[src/rtl/lstm_seq_ctrl.sv]
// Sequencer around a combinational LSTM cell: holds (c, h), feeds the cell one
// sample per timestep, waits a fixed settle time, captures the result and emits it.
module lstm_seq_ctrl #(
   parameter int DATA_WIDTH    = 16,
   parameter int FRACT_WIDTH   = 8,
   parameter int SEQ_LEN_W     = 8,
   parameter int SETTLE_CYCLES = 2
) (
   input  logic                  clk,
   input  logic                  rst,
   input  logic                  start,
   input  logic [SEQ_LEN_W-1:0]  seq_len,
   input  logic [DATA_WIDTH-1:0] c_init,
   input  logic [DATA_WIDTH-1:0] h_init,
   input  logic                  x_valid,
   input  logic [DATA_WIDTH-1:0] x_data,
   output logic                  x_ready,
   output logic [DATA_WIDTH-1:0] cell_x,
   output logic [DATA_WIDTH-1:0] cell_c_in,
   output logic [DATA_WIDTH-1:0] cell_h_in,
   input  logic [DATA_WIDTH-1:0] cell_c_out,
   input  logic [DATA_WIDTH-1:0] cell_h_out,
   output logic                  h_valid,
   output logic [DATA_WIDTH-1:0] h_data,
   output logic [DATA_WIDTH-1:0] c_data,
   output logic                  h_last,
   input  logic                  h_ready,
   output logic                  busy,
   output logic                  done
);

   if (SETTLE_CYCLES < 1 || SETTLE_CYCLES > 15 || FRACT_WIDTH > DATA_WIDTH) begin : g_param_check
      $error("lstm_seq_ctrl: SETTLE_CYCLES must be 1..15 and FRACT_WIDTH <= DATA_WIDTH");
   end

   typedef enum logic [1:0] {IDLE, WAIT_X, SETTLE, OUTPUT} state_e;

   localparam logic [3:0]           SETTLE_LOAD = 4'(SETTLE_CYCLES - 1);
   localparam logic [SEQ_LEN_W-1:0] LEN_ONE     = SEQ_LEN_W'(1);

   state_e                state_q, state_d;
   logic [DATA_WIDTH-1:0] c_q, c_d;
   logic [DATA_WIDTH-1:0] h_q, h_d;
   logic [DATA_WIDTH-1:0] x_q, x_d;
   logic [DATA_WIDTH-1:0] hout_q, hout_d;
   logic [DATA_WIDTH-1:0] cout_q, cout_d;
   logic [SEQ_LEN_W-1:0]  len_q, len_d;
   logic [SEQ_LEN_W-1:0]  step_q, step_d;
   logic [3:0]            cnt_q, cnt_d;
   logic                  last_q, last_d;
   logic                  done_q, done_d;

   always_comb begin
      // NOTE: every signal gets a default before the case so no path leaves it unassigned (no latches).
      state_d = state_q;
      c_d     = c_q;
      h_d     = h_q;
      x_d     = x_q;
      hout_d  = hout_q;
      cout_d  = cout_q;
      len_d   = len_q;
      step_d  = step_q;
      cnt_d   = cnt_q;
      last_d  = last_q;
      done_d  = 1'b0;

      unique case (state_q)
         IDLE: begin
            if (start) begin
               if (seq_len != '0) begin
                  c_d     = c_init;
                  h_d     = h_init;
                  len_d   = seq_len;
                  step_d  = '0;
                  state_d = WAIT_X;
               end else begin
                  done_d = 1'b1;
               end
            end
         end
         WAIT_X: begin
            if (x_valid) begin
               x_d     = x_data;
               cnt_d   = SETTLE_LOAD;
               state_d = SETTLE;
            end
         end
         SETTLE: begin
            if (cnt_q != '0) begin
               cnt_d = cnt_q - 4'd1;
            end else begin
               c_d     = cell_c_out;
               h_d     = cell_h_out;
               cout_d  = cell_c_out;
               hout_d  = cell_h_out;
               last_d  = (step_q == len_q - LEN_ONE);
               state_d = OUTPUT;
            end
         end
         OUTPUT: begin
            if (h_ready) begin
               step_d = step_q + LEN_ONE;
               if (last_q) begin
                  done_d  = 1'b1;
                  state_d = IDLE;
               end else begin
                  state_d = WAIT_X;
               end
            end
         end
         default: state_d = IDLE;
      endcase
   end

   always_ff @(posedge clk) begin
      // NOTE: non-blocking assignments so every register samples the pre-edge values.
      if (rst) begin
         state_q <= IDLE;
         c_q     <= '0;
         h_q     <= '0;
         x_q     <= '0;
         hout_q  <= '0;
         cout_q  <= '0;
         len_q   <= '0;
         step_q  <= '0;
         cnt_q   <= '0;
         last_q  <= 1'b0;
         done_q  <= 1'b0;
      end else begin
         state_q <= state_d;
         c_q     <= c_d;
         h_q     <= h_d;
         x_q     <= x_d;
         hout_q  <= hout_d;
         cout_q  <= cout_d;
         len_q   <= len_d;
         step_q  <= step_d;
         cnt_q   <= cnt_d;
         last_q  <= last_d;
         done_q  <= done_d;
      end
   end

   // Handshake outputs decode from state only, never from the partner's valid/ready.
   assign x_ready   = (state_q == WAIT_X);
   assign h_valid   = (state_q == OUTPUT);
   assign busy      = (state_q != IDLE);
   assign done      = done_q;
   assign h_last    = last_q;
   assign h_data    = hout_q;
   assign c_data    = cout_q;
   assign cell_x    = x_q;
   assign cell_c_in = c_q;
   assign cell_h_in = h_q;

endmodule

[config.mk]
export PLATFORM = asap7
export DESIGN_NAME = lstm_seq_ctrl
export DESIGN_NICKNAME = d
export VERILOG_FILES = /design/src/rtl/lstm_seq_ctrl.sv
export SDC_FILE = /design/constraint.sdc
export NUM_CORES = 1
export LEC_CHECK = 0
export BUFFER_PORTS_ARGS = -buffer_cell BUFx2_ASAP7_75t_R
export CAP_MARGIN = 30
export CELL_PAD_IN_SITES_DETAIL_PLACEMENT = 0
export CELL_PAD_IN_SITES_GLOBAL_PLACEMENT = 1
export CORE_UTILIZATION = 40
export CORNER = TC
export CTS_CLUSTER_DIAMETER = 20
export DETAILED_ROUTE_END_ITERATION = 6
export GPL_ROUTABILITY_DRIVEN = 0
export PLACE_DENSITY = 0.81
export SLEW_MARGIN = 30
export SYNTH_ARGS = -nofsm -noshare
export SYNTH_HDL_FRONTEND = slang
export SYNTH_SLANG_ARGS = --single-unit
[constraint.sdc]
# times in ps, capacitances in fF
create_clock -name clk -period 380 [get_ports clk]
set_input_delay 0 -clock clk [delete_from_list [all_inputs] [get_ports clk]]
set_output_delay 0 -clock clk [all_outputs]
set_load 0.5 [all_outputs]
[asap7_excerpts/config.mk]
# Some lines of asap7/config.mk
# The design's config.mk overrides what is set with ?=.
export DONT_USE_CELLS          = *x1p*_ASAP7* *xp*_ASAP7*
export DONT_USE_CELLS          += SDF* ICG*
export IO_PLACER_H             ?= M4
export IO_PLACER_V             ?= M5
export MIN_ROUTING_LAYER       ?= M2
export MIN_CLK_ROUTING_LAYER   ?= M4
export MAX_ROUTING_LAYER       ?= M7
[asap7_excerpts/tech.lef]
# Some lines of asap7/lef/asap7_tech_1x_201209.lef
LAYER M2
  TYPE ROUTING ;
  DIRECTION HORIZONTAL ;
  WIDTH 0.018 ;
  PITCH 0.045 0.036 ;
END M2
LAYER M3
  TYPE ROUTING ;
  DIRECTION VERTICAL ;
  PITCH 0.036 ;
  WIDTH 0.018 ;
END M3
LAYER M4
  TYPE ROUTING ;
  DIRECTION HORIZONTAL ;
  PITCH 0.048 ;
  WIDTH 0.024 ;
END M4
LAYER M5
  TYPE ROUTING ;
  DIRECTION VERTICAL ;
  PITCH 0.048 ;
  WIDTH 0.024 ;
END M5
LAYER M6
  TYPE ROUTING ;
  DIRECTION HORIZONTAL ;
  PITCH 0.064 ;
  WIDTH 0.032 ;
END M6
LAYER M7
  TYPE ROUTING ;
  DIRECTION VERTICAL ;
  PITCH 0.064 ;
  WIDTH 0.032 ;
  TYPE ROUTING ;
  DIRECTION VERTICAL ;
END M7
# Some lines of asap7/lef/asap7sc7p5t_28_R_1x_220121a.lef
SITE asap7sc7p5t
  CLASS CORE ;
  SIZE 0.054 BY 0.270 ;
END asap7sc7p5t
[asap7_excerpts/setRC.tcl]
# Some lines of asap7/setRC.tcl
# kohm/um and fF/um, for estimates until the routed wires are extracted.
set_layer_rc -layer M2 -resistance 4.62311E-02 -capacitance 1.84542E-01
set_layer_rc -layer M3 -resistance 3.63251E-02 -capacitance 1.53955E-01
set_layer_rc -layer M4 -resistance 2.03083E-02 -capacitance 1.89434E-01
set_layer_rc -layer M5 -resistance 1.93005E-02 -capacitance 1.71593E-01
set_layer_rc -layer M6 -resistance 1.18619E-02 -capacitance 1.76146E-01
set_layer_rc -layer M7 -resistance 1.25311E-02 -capacitance 1.47030E-01
set_wire_rc -signal -resistance 3.23151E-02 -capacitance 1.73323E-01
set_wire_rc -clock -resistance 5.13971E-02 -capacitance 1.44549E-01
[asap7_excerpts/cells.lib]
/* An excerpt, not the whole library; the values are those that the flow read. It holds, for a
   selection of cell families, the type with the most total area after synthesis of the first run.
   Some cells of the worst setup path after layout of the first run are included. Delay tables are
   given for some arcs of that path, cut to the rows and columns near its slews and loads. The other
   tables are samples, cut to their first index points. Units and nominal conditions, the same in
   each file, are given once. Other cells, attributes and tables are omitted. */
/* asap7/lib/NLDM/asap7sc7p5t_AO_RVT_TT_nldm_211120.lib.gz */
library (asap7sc7p5t_AO_RVT_TT_nldm_211120) {
  delay_model : table_lookup;
  capacitive_load_unit (1,ff);
  leakage_power_unit : "1pW";
  time_unit : "1ps";
  voltage_unit : "1V";
  nom_temperature : 25;
  nom_voltage : 0.7;
  operating_conditions (PVT_0P7V_25C) {
    process : 1;
    temperature : 25;
    voltage : 0.7;
  }
  lu_table_template (delay_template_7x7_x1) {
    variable_1 : input_net_transition;
    variable_2 : total_output_net_capacitance;
  }
  cell (AO21x1_ASAP7_75t_R) {
    area : 0.08748;
    pin (Y) {
      direction : output;
      function : "(A1 * A2) + (B)";
      timing () {
        related_pin : "A2";
        timing_sense : positive_unate;
        timing_type : combinational;
        cell_rise (delay_template_7x7_x1) {
          index_1 ("20, 40, 80");
          index_2 ("0.72, 1.44");
          values ( \
            "21.2231, 24.5057", \
            "25.2341, 28.6033", \
            "30.7877, 34.2057" \
          );
        }
      }
    }
    pin (A1) {
      direction : input;
      capacitance : 0.556025;
    }
    pin (A2) {
      direction : input;
      capacitance : 0.57002;
    }
    pin (B) {
      direction : input;
      capacitance : 0.570737;
    }
  }
}
/* asap7/lib/NLDM/asap7sc7p5t_INVBUF_RVT_TT_nldm_220122.lib.gz */
library (asap7sc7p5t_INVBUF_RVT_TT_nldm_211120) {
  lu_table_template (delay_template_7x7_x1) {
    variable_1 : input_net_transition;
    variable_2 : total_output_net_capacitance;
  }
  cell (BUFx6f_ASAP7_75t_R) {
    area : 0.1458;
    pin (Y) {
      direction : output;
      function : "A";
      timing () {
        related_pin : "A";
        timing_sense : positive_unate;
        timing_type : combinational;
        cell_rise (delay_template_7x7_x1) {
          index_1 ("80, 160");
          index_2 ("11.52, 23.04");
          values ( \
            "38.4662, 46.4557", \
            "47.886, 55.9021" \
          );
        }
      }
    }
    pin (A) {
      direction : input;
      capacitance : 1.20287;
    }
  }
  cell (INVx1_ASAP7_75t_R) {
    area : 0.04374;
    leakage_power () {
      value : 51.1588;
    }
    pin (Y) {
      direction : output;
      function : "!A";
      timing () {
        related_pin : "A";
        timing_sense : negative_unate;
        timing_type : combinational;
        cell_fall (delay_template_7x7_x1) {
          index_1 ("10, 20, 40");
          index_2 ("11.52, 23.04");
          values ( \
            "42.761, 80.0613", \
            "46.399, 83.5346", \
            "53.655, 90.7296" \
          );
        }
      }
    }
    pin (A) {
      direction : input;
      capacitance : 0.619928;
    }
  }
}
/* asap7/lib/NLDM/asap7sc7p5t_OA_RVT_TT_nldm_211120.lib.gz */
library (asap7sc7p5t_OA_RVT_TT_nldm_211120) {
  lu_table_template (delay_template_7x7_x1) {
    variable_1 : input_net_transition;
    variable_2 : total_output_net_capacitance;
  }
  power_lut_template (power_template_7x7_x1) {
    variable_1 : input_transition_time;
    variable_2 : total_output_net_capacitance;
  }
  cell (OA211x2_ASAP7_75t_R) {
    area : 0.11664;
    leakage_power () {
      value : 158.446;
    }
    pin (Y) {
      direction : output;
      function : "(A1 * B * C) + (A2 * B * C)";
      timing () {
        related_pin : "A2";
        timing_sense : positive_unate;
        timing_type : combinational;
        cell_rise (delay_template_7x7_x1) {
          index_1 ("5, 10");
          index_2 ("1.44, 2.88");
          values ( \
            "25.6202, 29.7488", \
            "26.9436, 31.0814" \
          );
        }
      }
      internal_power () {
        related_pin : "C";
        when : "(!A1 * A2 * B)";
        rise_power (power_template_7x7_x1) {
          index_1 ("5, 10, 20");
          index_2 ("1.44, 2.88, 5.76");
          values ( \
            "0.182451, 0.188444, 0.196101", \
            "0.18054, 0.186668, 0.194851", \
            "0.179179, 0.184837, 0.192528" \
          );
        }
      }
    }
    pin (A1) {
      direction : input;
      capacitance : 0.488092;
    }
    pin (A2) {
      direction : input;
      capacitance : 0.516908;
    }
    pin (B) {
      direction : input;
      capacitance : 0.393812;
    }
    pin (C) {
      direction : input;
      capacitance : 0.404454;
    }
  }
}
/* asap7/lib/NLDM/asap7sc7p5t_SEQ_RVT_TT_nldm_220123.lib */
library (asap7sc7p5t_SEQ_RVT_TT_nldm_220123) {
  lu_table_template (delay_template_7x7) {
    variable_1 : input_net_transition;
    variable_2 : total_output_net_capacitance;
  }
  power_lut_template (passive_power_template_7x1) {
    variable_1 : input_transition_time;
  }
  cell (DFFHQNx1_ASAP7_75t_R) {
    area : 0.2916;
    leakage_power () {
      value : 229.737;
    }
    pin (QN) {
      direction : output;
      function : "IQN";
      timing () {
        related_pin : "CLK";
        timing_sense : non_unate;
        timing_type : rising_edge;
        cell_rise (delay_template_7x7) {
          index_1 ("10, 20, 40, 80");
          index_2 ("1.44, 2.88");
          values ( \
            "53.4897, 61.4278", \
            "56.7494, 64.6866", \
            "62.1524, 70.0953", \
            "69.5804, 77.5282" \
          );
        }
      }
    }
    pin (CLK) {
      direction : input;
      capacitance : 0.474736;
      internal_power () {
        when : "(!D * !QN)";
        fall_power (passive_power_template_7x1) {
          index_1 ("5, 10");
          values ( \
            "0.573837, 0.570405" \
          );
        }
      }
    }
    pin (D) {
      direction : input;
      capacitance : 0.558822;
    }
    ff (IQN,IQNN) {
      clocked_on : "CLK";
      next_state : "!D";
    }
  }
}
/* asap7/lib/NLDM/asap7sc7p5t_SIMPLE_RVT_TT_nldm_211120.lib.gz */
library (asap7sc7p5t_SIMPLE_RVT_TT_nldm_211120) {
  lu_table_template (delay_template_7x7_x1) {
    variable_1 : input_net_transition;
    variable_2 : total_output_net_capacitance;
  }
  cell (NAND2x1_ASAP7_75t_R) {
    area : 0.08748;
    leakage_power () {
      value : 91.2355;
    }
    pin (Y) {
      direction : output;
      function : "(!A) + (!B)";
      timing () {
        related_pin : "A";
        timing_sense : negative_unate;
        timing_type : combinational;
        cell_rise (delay_template_7x7_x1) {
          index_1 ("80, 160, 320");
          index_2 ("5.76, 11.52");
          values ( \
            "58.3469, 81.6269", \
            "80.4883, 110.823", \
            "111.54, 153.242" \
          );
        }
      }
    }
    pin (A) {
      direction : input;
      capacitance : 0.990183;
    }
    pin (B) {
      direction : input;
      capacitance : 0.990331;
    }
  }
}
## Word level (Yosys, flattened, before mapping)

Cells that the tools add are included.

| word-level totals | value |
|---|---|
| bits in registers | 104 |
| input bits | 93 |
| output and inout bits | 85 |
| logic and storage cells | 66 |

| cells by class | value |
|---|---|
| add/subtract/negate cells | 3 |
| equality and inequality tests | 10 |
| mux-type cells | 27 |
| bitwise gates (word level) | 1 |
| reductions and logical operators | 14 |

Operators by type and width:

| kind | number |
|---|---|
| two-way mux 16 bit | 6 |
| one-hot mux 16 bit (2 select lines) | 2 |
| two-way mux 8 bit | 3 |
| one-hot mux 8 bit (2 select lines) | 1 |
| two-way mux 2 bit | 5 |
| != test 2 bit, second input constant | 5 |
| adder 8 x 1 -> 8 bit, second input constant | 1 |
| == test 8 bit | 1 |
| two-way mux 4 bit | 2 |
| one-hot mux 2 bit (4 select lines) | 1 |
| one-hot mux 4 bit (2 select lines) | 1 |
| AND reduction 4 bit | 2 |
| nonzero test 2 bit | 4 |
| nonzero test 8 bit | 1 |
| subtractor 8 x 1 -> 8 bit, second input constant | 1 |
| AND reduction 3 bit | 2 |
| two-way mux 1 bit | 5 |
| AND reduction 5 bit | 1 |
| == test 2 bit, second input constant | 2 |
| AND reduction 2 bit | 2 |
| nonzero test 4 bit | 1 |
| subtractor 4 x 1 -> 4 bit, second input constant | 1 |
| == test 2 x 1 -> 1 bit, second input constant | 1 |
| logical NOT 2 bit | 1 |
| 3 further kinds | 3 |

## Logic depth before layout (Yosys ltp)

Gate-level depths: netlist of the first run.

| logic depth | value |
|---|---|
| depth in word-level cells | 4 |
| depth in mapped cells | 8 |
| mapped depth without buffers | 5 |

## Least setup slack after synthesis of the first run

Ideal clock, no wire load.

| path | value |
|---|---|
| path kind | register -> register |
| start point | reg state_q[1] |
| end point | reg c_q[10] (netlist: cell_c_in[10]) |
| setup time | 20.1 ps |
| arrival time | 246.7 ps |
| data required time | 359.9 ps |
| setup slack | 113.1 ps |
| stages on the path, launching flop included | 9 |
| buffers on the path | 3 |
| clock period less this slack | 266.9 ps |
| cells stage by stage | DFFHQNx1 > BUFx3 > AND3x1 > OAI21x1 > AND2x4 > BUFx12f > BUFx12f > NAND2x1 > OA211x2 |

| between the ends | value |
|---|---|
| longest elaborated chain between the ends | 3 |
| elaborated cells between the ends (all ways) | 8 |
| classes of those cells | 4 x eq/ne; 1 x mux; 3 x reduce/logical |

RTL lines:

| what | RTL line | source |
|---|---|---|
| start, declared | 41 | `state_e state_q, state_d;` |
| start signal, assigned | 130 | `state_q <= state_d;` |
| == test 2 bit or logical NOT 2 bit (tied branches) | 67 | `unique case (state_q)` |
| != test 2 bit (no line) or nonzero test 2 bit (tied branches) | n/a |  |
| AND reduction 4 bit (no line) | n/a |  |
| end signal, assigned | 119 | `c_q <= '0;` |
| end signal, assigned | 131 | `c_q <= c_d;` |
| end, declared | 42 | `logic [DATA_WIDTH-1:0] c_q, c_d;` |

Parallel ways exist; a longest one is shown, timed or not.
A chain may end at the register's enable or synchronous reset.

## Worst setup path in the final report of the first run

| path | value |
|---|---|
| start point | reg state_q[1] |
| end point | reg h_q[7] (netlist: cell_h_in[7]) |

| between the ends | value |
|---|---|
| longest elaborated chain between the ends | 3 |
| elaborated cells between the ends (all ways) | 8 |
| classes of those cells | 4 x eq/ne; 1 x mux; 3 x reduce/logical |

RTL lines:

| what | RTL line | source |
|---|---|---|
| == test 2 bit or logical NOT 2 bit (tied branches) | 67 |  |
| != test 2 bit (no line) or nonzero test 2 bit (tied branches) | n/a |  |
| AND reduction 4 bit (no line) | n/a |  |
| end signal, assigned | 120 | `h_q <= '0;` |
| end signal, assigned | 132 | `h_q <= h_d;` |
| end, declared | 43 | `logic [DATA_WIDTH-1:0] h_q, h_d;` |

Parallel ways exist; a longest one is shown, timed or not.

## The excerpt's cells in the synthesized netlist of the first run

Cells by type:

| library cell | number | area of all instances (sq um) |
|---|---|---|
| DFFHQNx1 | 104 | 30.326 |
| OA211x2 | 91 | 10.614 |
| NAND2x1 | 61 | 5.336 |
| INVx1 | 94 | 4.112 |
| AO21x1 | 36 | 3.149 |
| types not in the excerpt (22) | 185 | 18.152 |
| total | 571 | 71.690 |

## Slew, load and delay along the final worst setup path of the first run

Extracted parasitics: loads include the wires, and delays are computed at the effective capacitance, not at the whole load.

| launch | value |
|---|---|
| path kind | register -> register |
| clock arrival at the launching flip-flop | 66.2 ps |

Arcs:

| library cell | timing arc | edge in and out | input wire delay (ps) | input transition (ps) | fanout | load capacitance (fF) | cell delay (ps) |
|---|---|---|---|---|---|---|---|
| DFFHQNx1 | CLK to QN | rise to rise | 0.0 | 29.3 | 2 | 1.48 | 59.4 |
| INVx1 | A to Y | rise to fall | 0.1 | 25.0 | 15 | 12.33 | 49.5 |
| NAND2x1 | A to Y | fall to rise | 1.5 | 92.0 | 13 | 10.99 | 82.9 |
| BUFx6f | A to Y | rise to rise | 2.1 | 117.5 | 25 | 18.12 | 43.9 |
| AO21x1 | A2 to Y | rise to rise | 9.0 | 45.3 | 1 | 1.01 | 27.3 |
| BUFx2 | A to Y | rise to rise | 0.1 | 14.2 | 1 | 0.80 | 18.8 |
| OA211x2 | A2 to Y | rise to rise | 0.1 | 8.0 | 1 | 0.62 | 24.0 |

| end of the path | value |
|---|---|
| arrival time | 385.0 ps |
| data required time | 434.8 ps |
| setup slack | 49.7 ps |

==> key figures, run 1 <==
STA
  • Final period util: 86.9%
  • Worst Skew: 4.55 ps
  • Final Hold Fails: 0
  • Setup violations, final: 0
  • Fmax: 3030 MHz
  • Max Transition Viols Final: 0
  • RSZ-0062 raised after global routing: false
  • Setup TNS: 0 ps
  • Min Tclk post-route: 330 ps
  • Tightest Pin Transition: 117 ps
  • Relative slew margins: 63.3%
  • Setup ws final: slightly below 50 ps

Logic synthesis
  • Post-synthesis sequential area ratio: a little over two fifths
  • Post-synth ARST share: 0%
  • Synth Flop Type: DFFHQNx1
  • Synthesized area: between 70 and 80 um^2
  • Syn nets: 664
  • Seq cells post-synth: 104
  • Dominant cells by area after synthesis: DFFHQNx1, OA211x2, NAND2x1
  • Gate Count Post-Synth: 571
  • Ys Warns: 1
  • Area fraction of the dominant cell type after synthesis: between 40% and 50%
  • Synth cell types: 27
  • Avg Inst Size Synth: 0.126 um^2
  • Synth area leader: DFFHQNx1

Worst hold path
  • WHS Endpoint: state_q[1]
  • WHS Path Cells: 5
  • Worst min-delay path category: input pin to register
  • Hold path start: x_valid

Setup path
  • Reg2Reg Launch Point: state_q[1]
  • Critical path launch point type: register
  • Crit-path cells: INVx1 > NAND2x1 > BUFx6f > AO21x1 > BUFx2 > OA211x2
  • CP Class: register to register
  • Crit path DAT: 385 ps
  • Crit path max fanout: 25
  • Crit-path slowest cell: NAND2x1
  • R2r endpoint: cell_h_in[7]
  • Worst R2R Path Depth: 6
  • Crit. End Element: register
  • Required time worst endpoint: 435 ps
  • Critical path buffer and inverter count: 3
  • Critical Path Max Stage Delay: ~83 ps
  • FF-to-FF setup slack: 50 ps
  • CP top delay family: buffers and inverters

Global routing
  • M2 GRT Util: 20.0%
  • First-pass GRT wire length: between 2000 and 3000 um
  • Gr usage total: 9.54%
  • Grt M3 use: 19.5%
  • Grt ovf: 0
  • Vias in the first global route: 6338
  • Layer with the highest usage: M2
  • Largest net degree at the start of global routing: 62
  • Grt M4 use: 2.34%

Die
  • Die X: 15.4 um
  • Core Area: about 180 um^2
  • Die area: 237 um^2
  • I/O pin cnt: 178
  • Starting density of the core: 40.6%
  • Num rows: approximately 50
  • Die Ht: 15.4 um

Finish
  • Synth-to-Final Area Change: 44.2%
  • Commonest cells after routing, fill and taps aside: BUFx2, DFFHQNx1, INVx1, OA211x2, NAND2x1
  • Share of cells above drive strength 1: 60.0%
  • Antenna cell count: 0
  • Commonest non-fill, non-tap cell in the layout: BUFx2
  • Post-route cell area: 103 um^2
  • Nets: 1046
  • Post-route non-filler standard cell count: ~1100

Placement
  • Setup Slack @ Placement: 77.4 ps
  • Placed cells: 816
  • DP HPWL: ~1300 um
  • Area after DPL: 85.0 um^2
  • Port Buf Inserts: 177

Route
  • DR vias/cell: 6.27
  • Routed length on M3: 944 um
  • 1st-pass router iterations: 3
  • M2 WL: 681 um
  • Vias post-DR: 6622
  • Final WL: around 1900 um
  • DRT iter0 DRCs: 72
  • Routed Antenna Nets: 0
  • Drt drc: 0
  • M4 wire len: 168 um
  • Wire per inst: ~1.8 um

Clocking
  • CTS Buffer Depth: 2
  • # clock sinks: about 100
  • CTS tree: built
  • Clock buffer count from CTS: 9
  • Later-pin clock latency in the skew report: 67 ps
  • Setup bufs post-CTS: 0
  • Root buffer selected by CTS: BUFx4
  • CTS H-Tree Depth: 3
  • Clk pin slew, worst setup/hold paths: 29 ps

Power
  • Leakage: 95.9 nW
  • Peak supply drop: 2.43 mV
  • PD cells: 8030 nW/um^2

Job
  • Max cap viols: 0

Status
  • Status: finished clean
[per-layer routing]
layer | part of all wire [%] | vias up
M5 | 6.3 | 0
M7 | 0 | -
M6 | 0 | 0
M2 | 36 | 3435
M1 | - | 2669
M4 | 8.8 | 126
M3 | 49 | 392
[report_power, final]
group	total (mW)	switching, mW	internal (mW)
Combinational	0.238	0.0993	0.139
Sequential	0.388	0.0209	0.367
Clock	0.204	0.105	0.0994
Total	0.830	0.225	0.605
[flip-flops by register name, indices dropped and copies added (netlist names)]
name / flops
c_data: 16
cell_c_in: 16
cell_h_in: 16
cell_x: 16
cnt_q: 4
done: 1
h_data: 16
h_last: 1
len_q: 8
state_q: 2
step_q: 8
[metrics by stage]
stage / utilization (%) / power (mW) / hold slack (ps)
floorplan: - / 0.539 / 19.4
global placement: 48.2 / 0.590 / 34.0
detailed placement: 48.2 / 0.592 / 34.7
CTS: 56.3 / 0.821 / -19.8
global route: 58.6 / 0.854 / -0.972
finish: 58.6 / 0.830 / 3.33
[layout make-up]
cell class	count	area, um^2
timing repair buffer	413	30.5
sequential	104	30.3
tap	98	2.86
multi-input combinational	331	33.5
fill	934	73.1
clock buffer	16	2.06
inverter	94	4.13
[Yosys cell counts, types with 6 or more instances]
library cell	count
AND2x2	8
OR3x1	8
INVx1	94
BUFx3	7
AND3x1	45
NAND2x1	61
BUFx2	32
OR4x1	6
OAI21x1	6
AO21x1	36
OR2x2	36
OA211x2	91
DFFHQNx1	104
[timing repair]
item / in CTS / in global routing
gates resized for setup: 0 / 0
hold buffers: 169 / 55
endpoints found under the hold margin: 100 / 36
[worst min-delay path, delay by kind of cell]
family | cells | cell delay (ps)
buf+inv | 3 | 53
compound gates | 1 | 18
simple gates | 1 | 16
[how the worst max path moves through the flow]
stage / from / endpoint / slack [ps] / depth (start not counted)
final: state_q[1] / cell_h_in[7] / 50 / 6
after CTS: state_q[1] / cell_h_in[5] / 62 / 6
after detailed placement: state_q[1] / cell_h_in[7] / 77 / 5
after global routing: state_q[1] / cell_h_in[7] / 43 / 6
after global placement: state_q[0] / cell_h_in[6] / 85 / 6
after floorplan: state_q[1] / cell_c_in[10] / 113 / 8
[cells by family after synthesis]
family                    count (synthesis)  synth area share, %
xor gates and xnor gates                  9                 2.01
and+or+nand+nor                         179                 22.5
AOI/OAI and AO/OA                       143                 22.2
buffers and inverters                   136                 10.9
DFF                                     104                 42.3
No activity file was read; power rests on OpenSTA's default activity.
==> run 2, diff against run 1 <==
--- a/config.mk
+++ b/config.mk
@@ -5,6 +5,7 @@
 export SDC_FILE = /design/constraint.sdc
 export NUM_CORES = 1
 export LEC_CHECK = 0
+export ABC_AREA = 1
 export BUFFER_PORTS_ARGS = -buffer_cell BUFx2_ASAP7_75t_R
 export CAP_MARGIN = 30
 export CELL_PAD_IN_SITES_DETAIL_PLACEMENT = 0
@@ -14,7 +15,7 @@
 export CTS_CLUSTER_DIAMETER = 20
 export DETAILED_ROUTE_END_ITERATION = 6
 export GPL_ROUTABILITY_DRIVEN = 0
-export PLACE_DENSITY = 0.81
+export PLACE_DENSITY = 0.79
 export SLEW_MARGIN = 30
 export SYNTH_ARGS = -nofsm -noshare
 export SYNTH_HDL_FRONTEND = slang
==> run 2 against run 1 <==
Clock skew up 0.27 ps. Non-clock buffer count up 39. Worst setup slack worse by 1.3 ps.
==> key figures, run 2 <==
Status
  • Status: finished clean

Clocking
  • CTS tree: built
  • Post_cts resized: 0 (unchanged)
  • CTS Buffer Depth: 2 (unchanged)
  • # clock sinks: 104 (unchanged)
  • Later-pin clock latency in the skew report: 68 ps (about the same)
  • Clock buffer count from CTS: 9 (unchanged)
  • CTS H-Tree Depth: 3 (unchanged)
  • Clk pin slew, worst setup/hold paths: 32 ps (+3 ps)
  • Setup bufs post-CTS: 0 (unchanged)
  • Root buffer selected by CTS: BUFx4

STA
  • Fmax: 3020 MHz (-0.38%)
  • Relative slew margins: 37.2% (-26 points)
  • Tightest Pin Transition: 201 ps (+83.5 ps)
  • Max Transition Viols Final: 0 (unchanged)
  • Final Hold Fails: 0 (unchanged)
  • Worst Skew: 4.82 ps (+0.270 ps)
  • Setup violations, final: 0 (unchanged)
  • RSZ-0062 raised after global routing: false
  • Min Tclk post-route: 332 ps (+1.27 ps)
  • Final period util: 87.2% (+0.34 points)
  • Setup TNS: 0 ps (unchanged)
  • Final hold slack: 1.97 ps (-1.36 ps)

Die
  • Die Ht: 16.4 um (+6.6%)
  • Starting density of the core: 40.3% (-0.30 points)
  • I/O pin cnt: 178 (unchanged)
  • Die area: 269 um^2 (+14%)
  • Die X: 16.4 um (+6.6%)
  • Num rows: 53 (+8.2%)
  • Core Area: 206 um^2 (+16%)

Route
  • 1st-pass router iterations: 4 (+1)
  • Routed Antenna Nets: 0 (unchanged)
  • Drt drc: 0 (unchanged)
  • Final WL: 2180 um (+14%)
  • DRT iter0 DRCs: 94 (+31%)
  • Wire per inst: 1.84 um (+1.3%)
  • DR vias/cell: 6.34 (+1.1%)
  • Vias post-DR: 7528 (+14%)

Logic synthesis
  • Synth cell types: 29 (+7.4%)
  • Ys Warns: 1 (unchanged)
  • Synthesized area: 82.9 um^2 (+16%)
  • Syn nets: 760 (+14%)
  • Gate Count Post-Synth: 667 (+17%)
  • Seq cells post-synth: 104 (unchanged)
  • Post-synthesis sequential area ratio: 36.6% (-5.7 points)
  • Cell with the most instances after synthesis: INVx1
  • Post-synth ARST share: 0% (unchanged)
  • Avg Inst Size Synth: 0.124 um^2 (-1.0%)
  • Dominant cells by area after synthesis: DFFHQNx1, AOI21x1, NAND3x1
  • Area fraction of the dominant cell type after synthesis: 36.6% (-5.7 points)
  • Synth area leader: DFFHQNx1
  • Synth Flop Type: DFFHQNx1
  • Synth top cells by count: INVx1, DFFHQNx1, AOI21x1

Power
  • PD cells: 14600 nW/um^2 (+81%)
  • Peak supply drop: 5.55 mV (+130%)
  • Leakage: 105 nW (+9.2%)

Finish
  • Commonest cells after routing, fill and taps aside: BUFx2, INVx1, DFFHQNx1, AOI21x1
  • Commonest non-fill, non-tap cell in the layout: BUFx2
  • Synth-to-Final Area Change: 41.6%
  • Antenna cell count: 0 (unchanged)
  • Nets: 1170 (+12%)
  • Share of cells above drive strength 1: 52.1% (-7.9 points)
  • Final core utilization: 57.1% (-1.5 points)

Job
  • Max cap viols: 0 (unchanged)

Global routing
  • First-pass GRT wire length: 3390 um (+17%)
  • Gr usage total: 9.70% (+0.16 points)
  • Largest net degree at the start of global routing: 51 (-18%)
  • Grt ovf: 0 (unchanged)
  • Vias in the first global route: 7288 (+15%)

Worst hold path
  • Worst min-delay path category: input pin to register

Placement
  • DP HPWL: 1450 um (+10%)
  • Port Buf Inserts: 177 (unchanged)

Setup path
  • Reg2Reg Launch Point: state_q[1]
  • Worst Setup EP: state_q[0]
  • Crit path max fanout: 34 (+36%)
  • Worst R2R Path Depth: 9 (+3)
  • Required time worst endpoint: 441 ps (+6 ps)
  • Crit. End Element: register
  • Crit path DAT: 392 ps (+7 ps)
  • Critical path launch point type: register
  • FF-to-FF setup slack: 48 ps (about the same)
  • Worst Setup SP: state_q[1]
  • CP Class: register to register
  • R2r endpoint: state_q[0]
## run 2: layout make-up
type                            instances  area [um^2]
Clock buffer                            9        0.919
Sequential cell                       104         30.3
Clock inverter                          7         1.17
Multi-Input combinational cell        394         43.1
Inverter                              116         5.18
Fill cell                            1078         88.2
Tap cell                              106         3.09
Timing Repair Buffer                  452         33.5
## run 2: how the worst min path moves through the flow
| stage | startpoint | endpoint | slack (ps) | cells past startpoint |
|---|---|---|---|---|
| 2_1_floorplan | cell_c_out[0] | c_data[0] | 11 | 1 |
| 4_1_cts | c_init[10] | cell_c_in[10] | -34 | 4 |
| 5_1_grt | cell_c_out[11] | c_data[11] | -0.1 | 5 |
| 3_5_place_dp | cell_c_out[4] | c_data[4] | 30 | 2 |
| 6_report | x_valid | cnt_q[0] | 2 | 5 |
| 3_3_place_gp | cell_c_out[4] | c_data[4] | 29 | 2 |
## run 2: per-layer routing
layer,vias up,track usage (%),routed length (um)
M7,-,0,0
M6,0,0,0
M5,0,2.96,93
M4,100,2.89,178
M3,389,20.9,1100
M2,4014,20.3,807
M1,3025,-,-
## run 2: power breakdown
part / total (mW) / switching, mW / leakage (nW) / internal (mW)
clock network: 0.182 / 0.126 / 2.02 / 0.0557
registers: 0.558 / 0.0540 / 23.3 / 0.504
logic: 0.969 / 0.515 / 79.5 / 0.455
## run 2: stage by stage
step           instance area, um^2  setup WS, ps  power, mW  instances
5_1_grt                        117          32.8       1.77       1188
2_1_floorplan                 82.9           112       1.26        667
4_1_cts                        112          51.7       1.69       1112
3_5_place_dp                  96.2          58.5       1.42        910
6_report                       117          48.5       1.71       1188
3_3_place_gp                  96.2          68.3       1.41        910
## run 2: logic make-up (layout without fill, tap and decap cells)
kind of cell              count (synthesis)  count (layout)  share of synthesized area [%]
AOI/OAI and AO/OA                       209             209                           27.4
and+or+nand+nor                         175             175                           22.7
buffers and inverters                   169             584                           11.4
DFF                                     104             104                           36.6
xor gates and xnor gates                 10              10                           1.93
## run 2: worst max-delay path, cell delays in order, from the launching register on
cell and delay [ps]:
DFFHQNx1 82, INVx2 20, NAND2x2 15, BUFx3 49, INVx1 37, AO221x1 44
AO21x1 25, BUFx2 19, AOI21x1 11, BUFx2 19
## run 2: repair_timing
item,in CTS,in global routing
hold buffers,186,76
endpoints found under the setup margin,0,0
hold endpoints to repair,92,43
==> run 3, diff against run 2 <==
--- a/config.mk
+++ b/config.mk
@@ -10,12 +10,12 @@
 export CAP_MARGIN = 30
 export CELL_PAD_IN_SITES_DETAIL_PLACEMENT = 0
 export CELL_PAD_IN_SITES_GLOBAL_PLACEMENT = 1
-export CORE_UTILIZATION = 40
+export CORE_UTILIZATION = 37
 export CORNER = TC
 export CTS_CLUSTER_DIAMETER = 20
 export DETAILED_ROUTE_END_ITERATION = 6
 export GPL_ROUTABILITY_DRIVEN = 0
-export PLACE_DENSITY = 0.79
+export PLACE_DENSITY = 0.74
 export SLEW_MARGIN = 30
 export SYNTH_ARGS = -nofsm -noshare
 export SYNTH_HDL_FRONTEND = slang
==> constraint.sdc (replaced) <==
# times in ps, capacitances in fF
create_clock -name clk -period 420 [get_ports clk]
set_input_delay 0 -clock clk [delete_from_list [all_inputs] [get_ports clk]]
set_output_delay 0 -clock clk [all_outputs]
set_load 0.5 [all_outputs]
==> run 3 against run 2 <==
Clock-buffer cell count rose by 3. Global-route usage decreased by 0.84 points. Utilization decreased by 4.1 points.
==> key figures, run 3 (synthesis results as in run 2) <==
Power
  • Peak supply drop: 4.28 mV (-23%)
  • Cell Int Power: 0.944 mW (-6.9%)
  • PD cells: 13300 nW/um^2 (-8.6%)
  • Leakage: 105 nW (about the same)
  • Clock Power Share: 12.5% (+1.8 points)
  • Comb power frac: 55.3% (-1.4 points)
  • Flop pwr share: 32.2% (-0.4 points)
  • Sw Pwr: 0.618 mW (-11%)
  • Sw Share: 39.6% (-1.1 points)

STA
  • Worst Skew: 5.38 ps (+0.556 ps)
  • Setup violations, final: 0 (unchanged)
  • Max Transition Viols Final: 0 (unchanged)
  • Fmax: 2940 MHz (-2.6%)
  • Final period util: 81.0% (-6.2 points)
  • Final Hold Fails: 0 (unchanged)
  • Min Tclk post-route: 340 ps (+8.68 ps)
  • Setup TNS: 0 ps (unchanged)
  • Setup ws final: 79.8 ps (+31.3 ps)
  • RSZ-0062 raised after global routing: false
  • Tightest Pin Transition: 229 ps (+28.1 ps)
  • Relative slew margins: 28.4% (-8.8 points)

Die
  • Die Ht: 17.0 um (+3.5%)
  • Die area: 288 um^2 (+7.1%)
  • Core Area: 221 um^2 (+7.7%)
  • Die X: 17.0 um (+3.5%)
  • Num rows: 55 (+3.8%)
  • I/O pin cnt: 178 (unchanged)
  • Starting density of the core: 37.5% (-2.9 points)

Global routing
  • Vias in the first global route: 7109 (-2.5%)
  • First-pass GRT wire length: 3320 um (-2.2%)
  • Gr usage total: 8.86% (-0.84 points)
  • M2 GRT Util: 20.2% (-0.13 points)
  • Grt M4 use: 2.69% (-0.20 points)
  • Layer with the highest usage: M2
  • Grt ovf: 0 (unchanged)
  • Grt M3 use: 18.2% (-2.7 points)
  • Largest net degree at the start of global routing: 57 (+12%)

Clocking
  • Later-pin clock latency in the skew report: 68 ps (about the same)
  • Clk pin slew, worst setup/hold paths: 33 ps (about the same)
  • Root buffer selected by CTS: BUFx4
  • Clock buffer count from CTS: 9 (unchanged)
  • Post_cts resized: 0 (unchanged)
  • CTS tree: built
  • CTS H-Tree Depth: 3 (unchanged)
  • Setup bufs post-CTS: 0 (unchanged)
  • # clock sinks: 104 (unchanged)
  • Cts hold-fix bufs: 186 (unchanged)
  • CTS Buffer Depth: 2 (unchanged)

Placement
  • Setup Slack @ Placement: 86.1 ps (+27.6 ps)
  • DP HPWL: 1320 um (-9.0%)
  • Port Buf Inserts: 177 (unchanged)

Route
  • DRT iter0 DRCs: 105 (+12%)
  • Routed Antenna Nets: 0 (unchanged)
  • Final WL: 2130 um (-2.4%)
  • Drt drc: 0 (unchanged)
  • Vias post-DR: 7352 (-2.3%)
  • 1st-pass router iterations: 4 (unchanged)
  • DR vias/cell: 6.20 (-2.1%)
  • Wire per inst: 1.80 um (-2.1%)

Setup path
  • Crit-path slowest cell: DFFHQNx1
  • Crit path DAT: 401 ps (+9 ps)
  • Required time worst endpoint: 481 ps (+40 ps)
  • Crit-path cells: INVx2 > NAND2x2 > NOR3x1 > BUFx3 > NAND2x1 > NOR2x1 > NAND2x1 > NOR2x1 > NAND3x1 > AOI21x1
  • CP Class: register to register
  • Crit. End Element: register
  • Worst R2R Path Depth: 10 (+1)
  • Crit path max fanout: 47 (+38%)
  • Critical path launch point type: register
  • Critical Path Max Stage Delay: 81 ps (about the same)

Finish
  • Commonest cells after routing, fill and taps aside: BUFx2, INVx1, DFFHQNx1, AOI21x1
  • Fillers: 1181 (+9.6%)
  • Final core utilization: 53.0% (-4.1 points)
  • Commonest non-fill, non-tap cell in the layout: BUFx2
  • Share of cells above drive strength 1: 51.8% (-0.31 points)
  • Nets: 1163 (-0.60%)
  • Synth-to-Final Area Change: 41.5% (about the same)
  • Antenna cell count: 0 (unchanged)

Job
  • Max cap viols: 0 (unchanged)

Worst hold path
  • WHS Path Cells: 6 (+1)
  • Worst min-delay path category: input pin to register

Status
  • Status: finished clean
## run 3: power groups by stage
stage | clock network (mW) | registers, mW | logic [mW]
after floorplan | 0 | 0.509 | 0.634
after global placement | 0 | 0.518 | 0.768
after detailed placement | 0 | 0.518 | 0.767
after CTS | 0.198 | 0.503 | 0.848
after global routing | 0.206 | 0.508 | 0.910
final | 0.196 | 0.503 | 0.863
## run 3: worst paths after layout
kind / start / end / slack, ps
setup / recovery: state_q[1] / h_last / 80
hold / removal: c_init[9] / cell_c_in[9] / 2
setup reg to reg: state_q[1] / h_last / 80
hold reg to reg: len_q[7] / len_q[7] / 54
## run 3: final cells by class
class	instances	area, um^2	share of cell area (%)
tap	110	3.21	2.73
clock inverter	4	0.889	0.758
inverter	116	5.18	4.41
multi-input combinational	394	43.1	36.7
sequential	104	30.3	25.9
timing repair buffer	445	32.9	28.0
clock buffer	12	1.68	1.43
## run 3: worst max-delay path: cells and delay by family (launching register included)
family,cells,cell delay [ps]
AOI/OAI and AO/OA,1,11
buffers and inverters,2,95
DFF,1,81
and+or+nand+nor,7,139
## run 3: per-stage QoR
| step | hold slack [ps] | power (mW) | instances | instance area [um^2] |
|---|---|---|---|---|
| after floorplan | 10.8 | 1.14 | 667 | 82.9 |
| after detailed placement | 29.3 | 1.29 | 912 | 96.0 |
| after global routing | 0.0978 | 1.62 | 1185 | 117 |
| final | 1.88 | 1.56 | 1185 | 117 |
| after CTS | -33.1 | 1.55 | 1114 | 112 |
| after global placement | 29.2 | 1.29 | 912 | 96.0 |
## run 3: per-layer routing
metal / vias to the layer above / wire [um] / part of all wire (%)
M7: - / 0 / 0
M6: 0 / 0 / 0
M5: 0 / 76 / 3.6
M4: 105 / 190 / 8.9
M3: 397 / 1040 / 49
M2: 3839 / 818 / 38
M1: 3011 / - / -
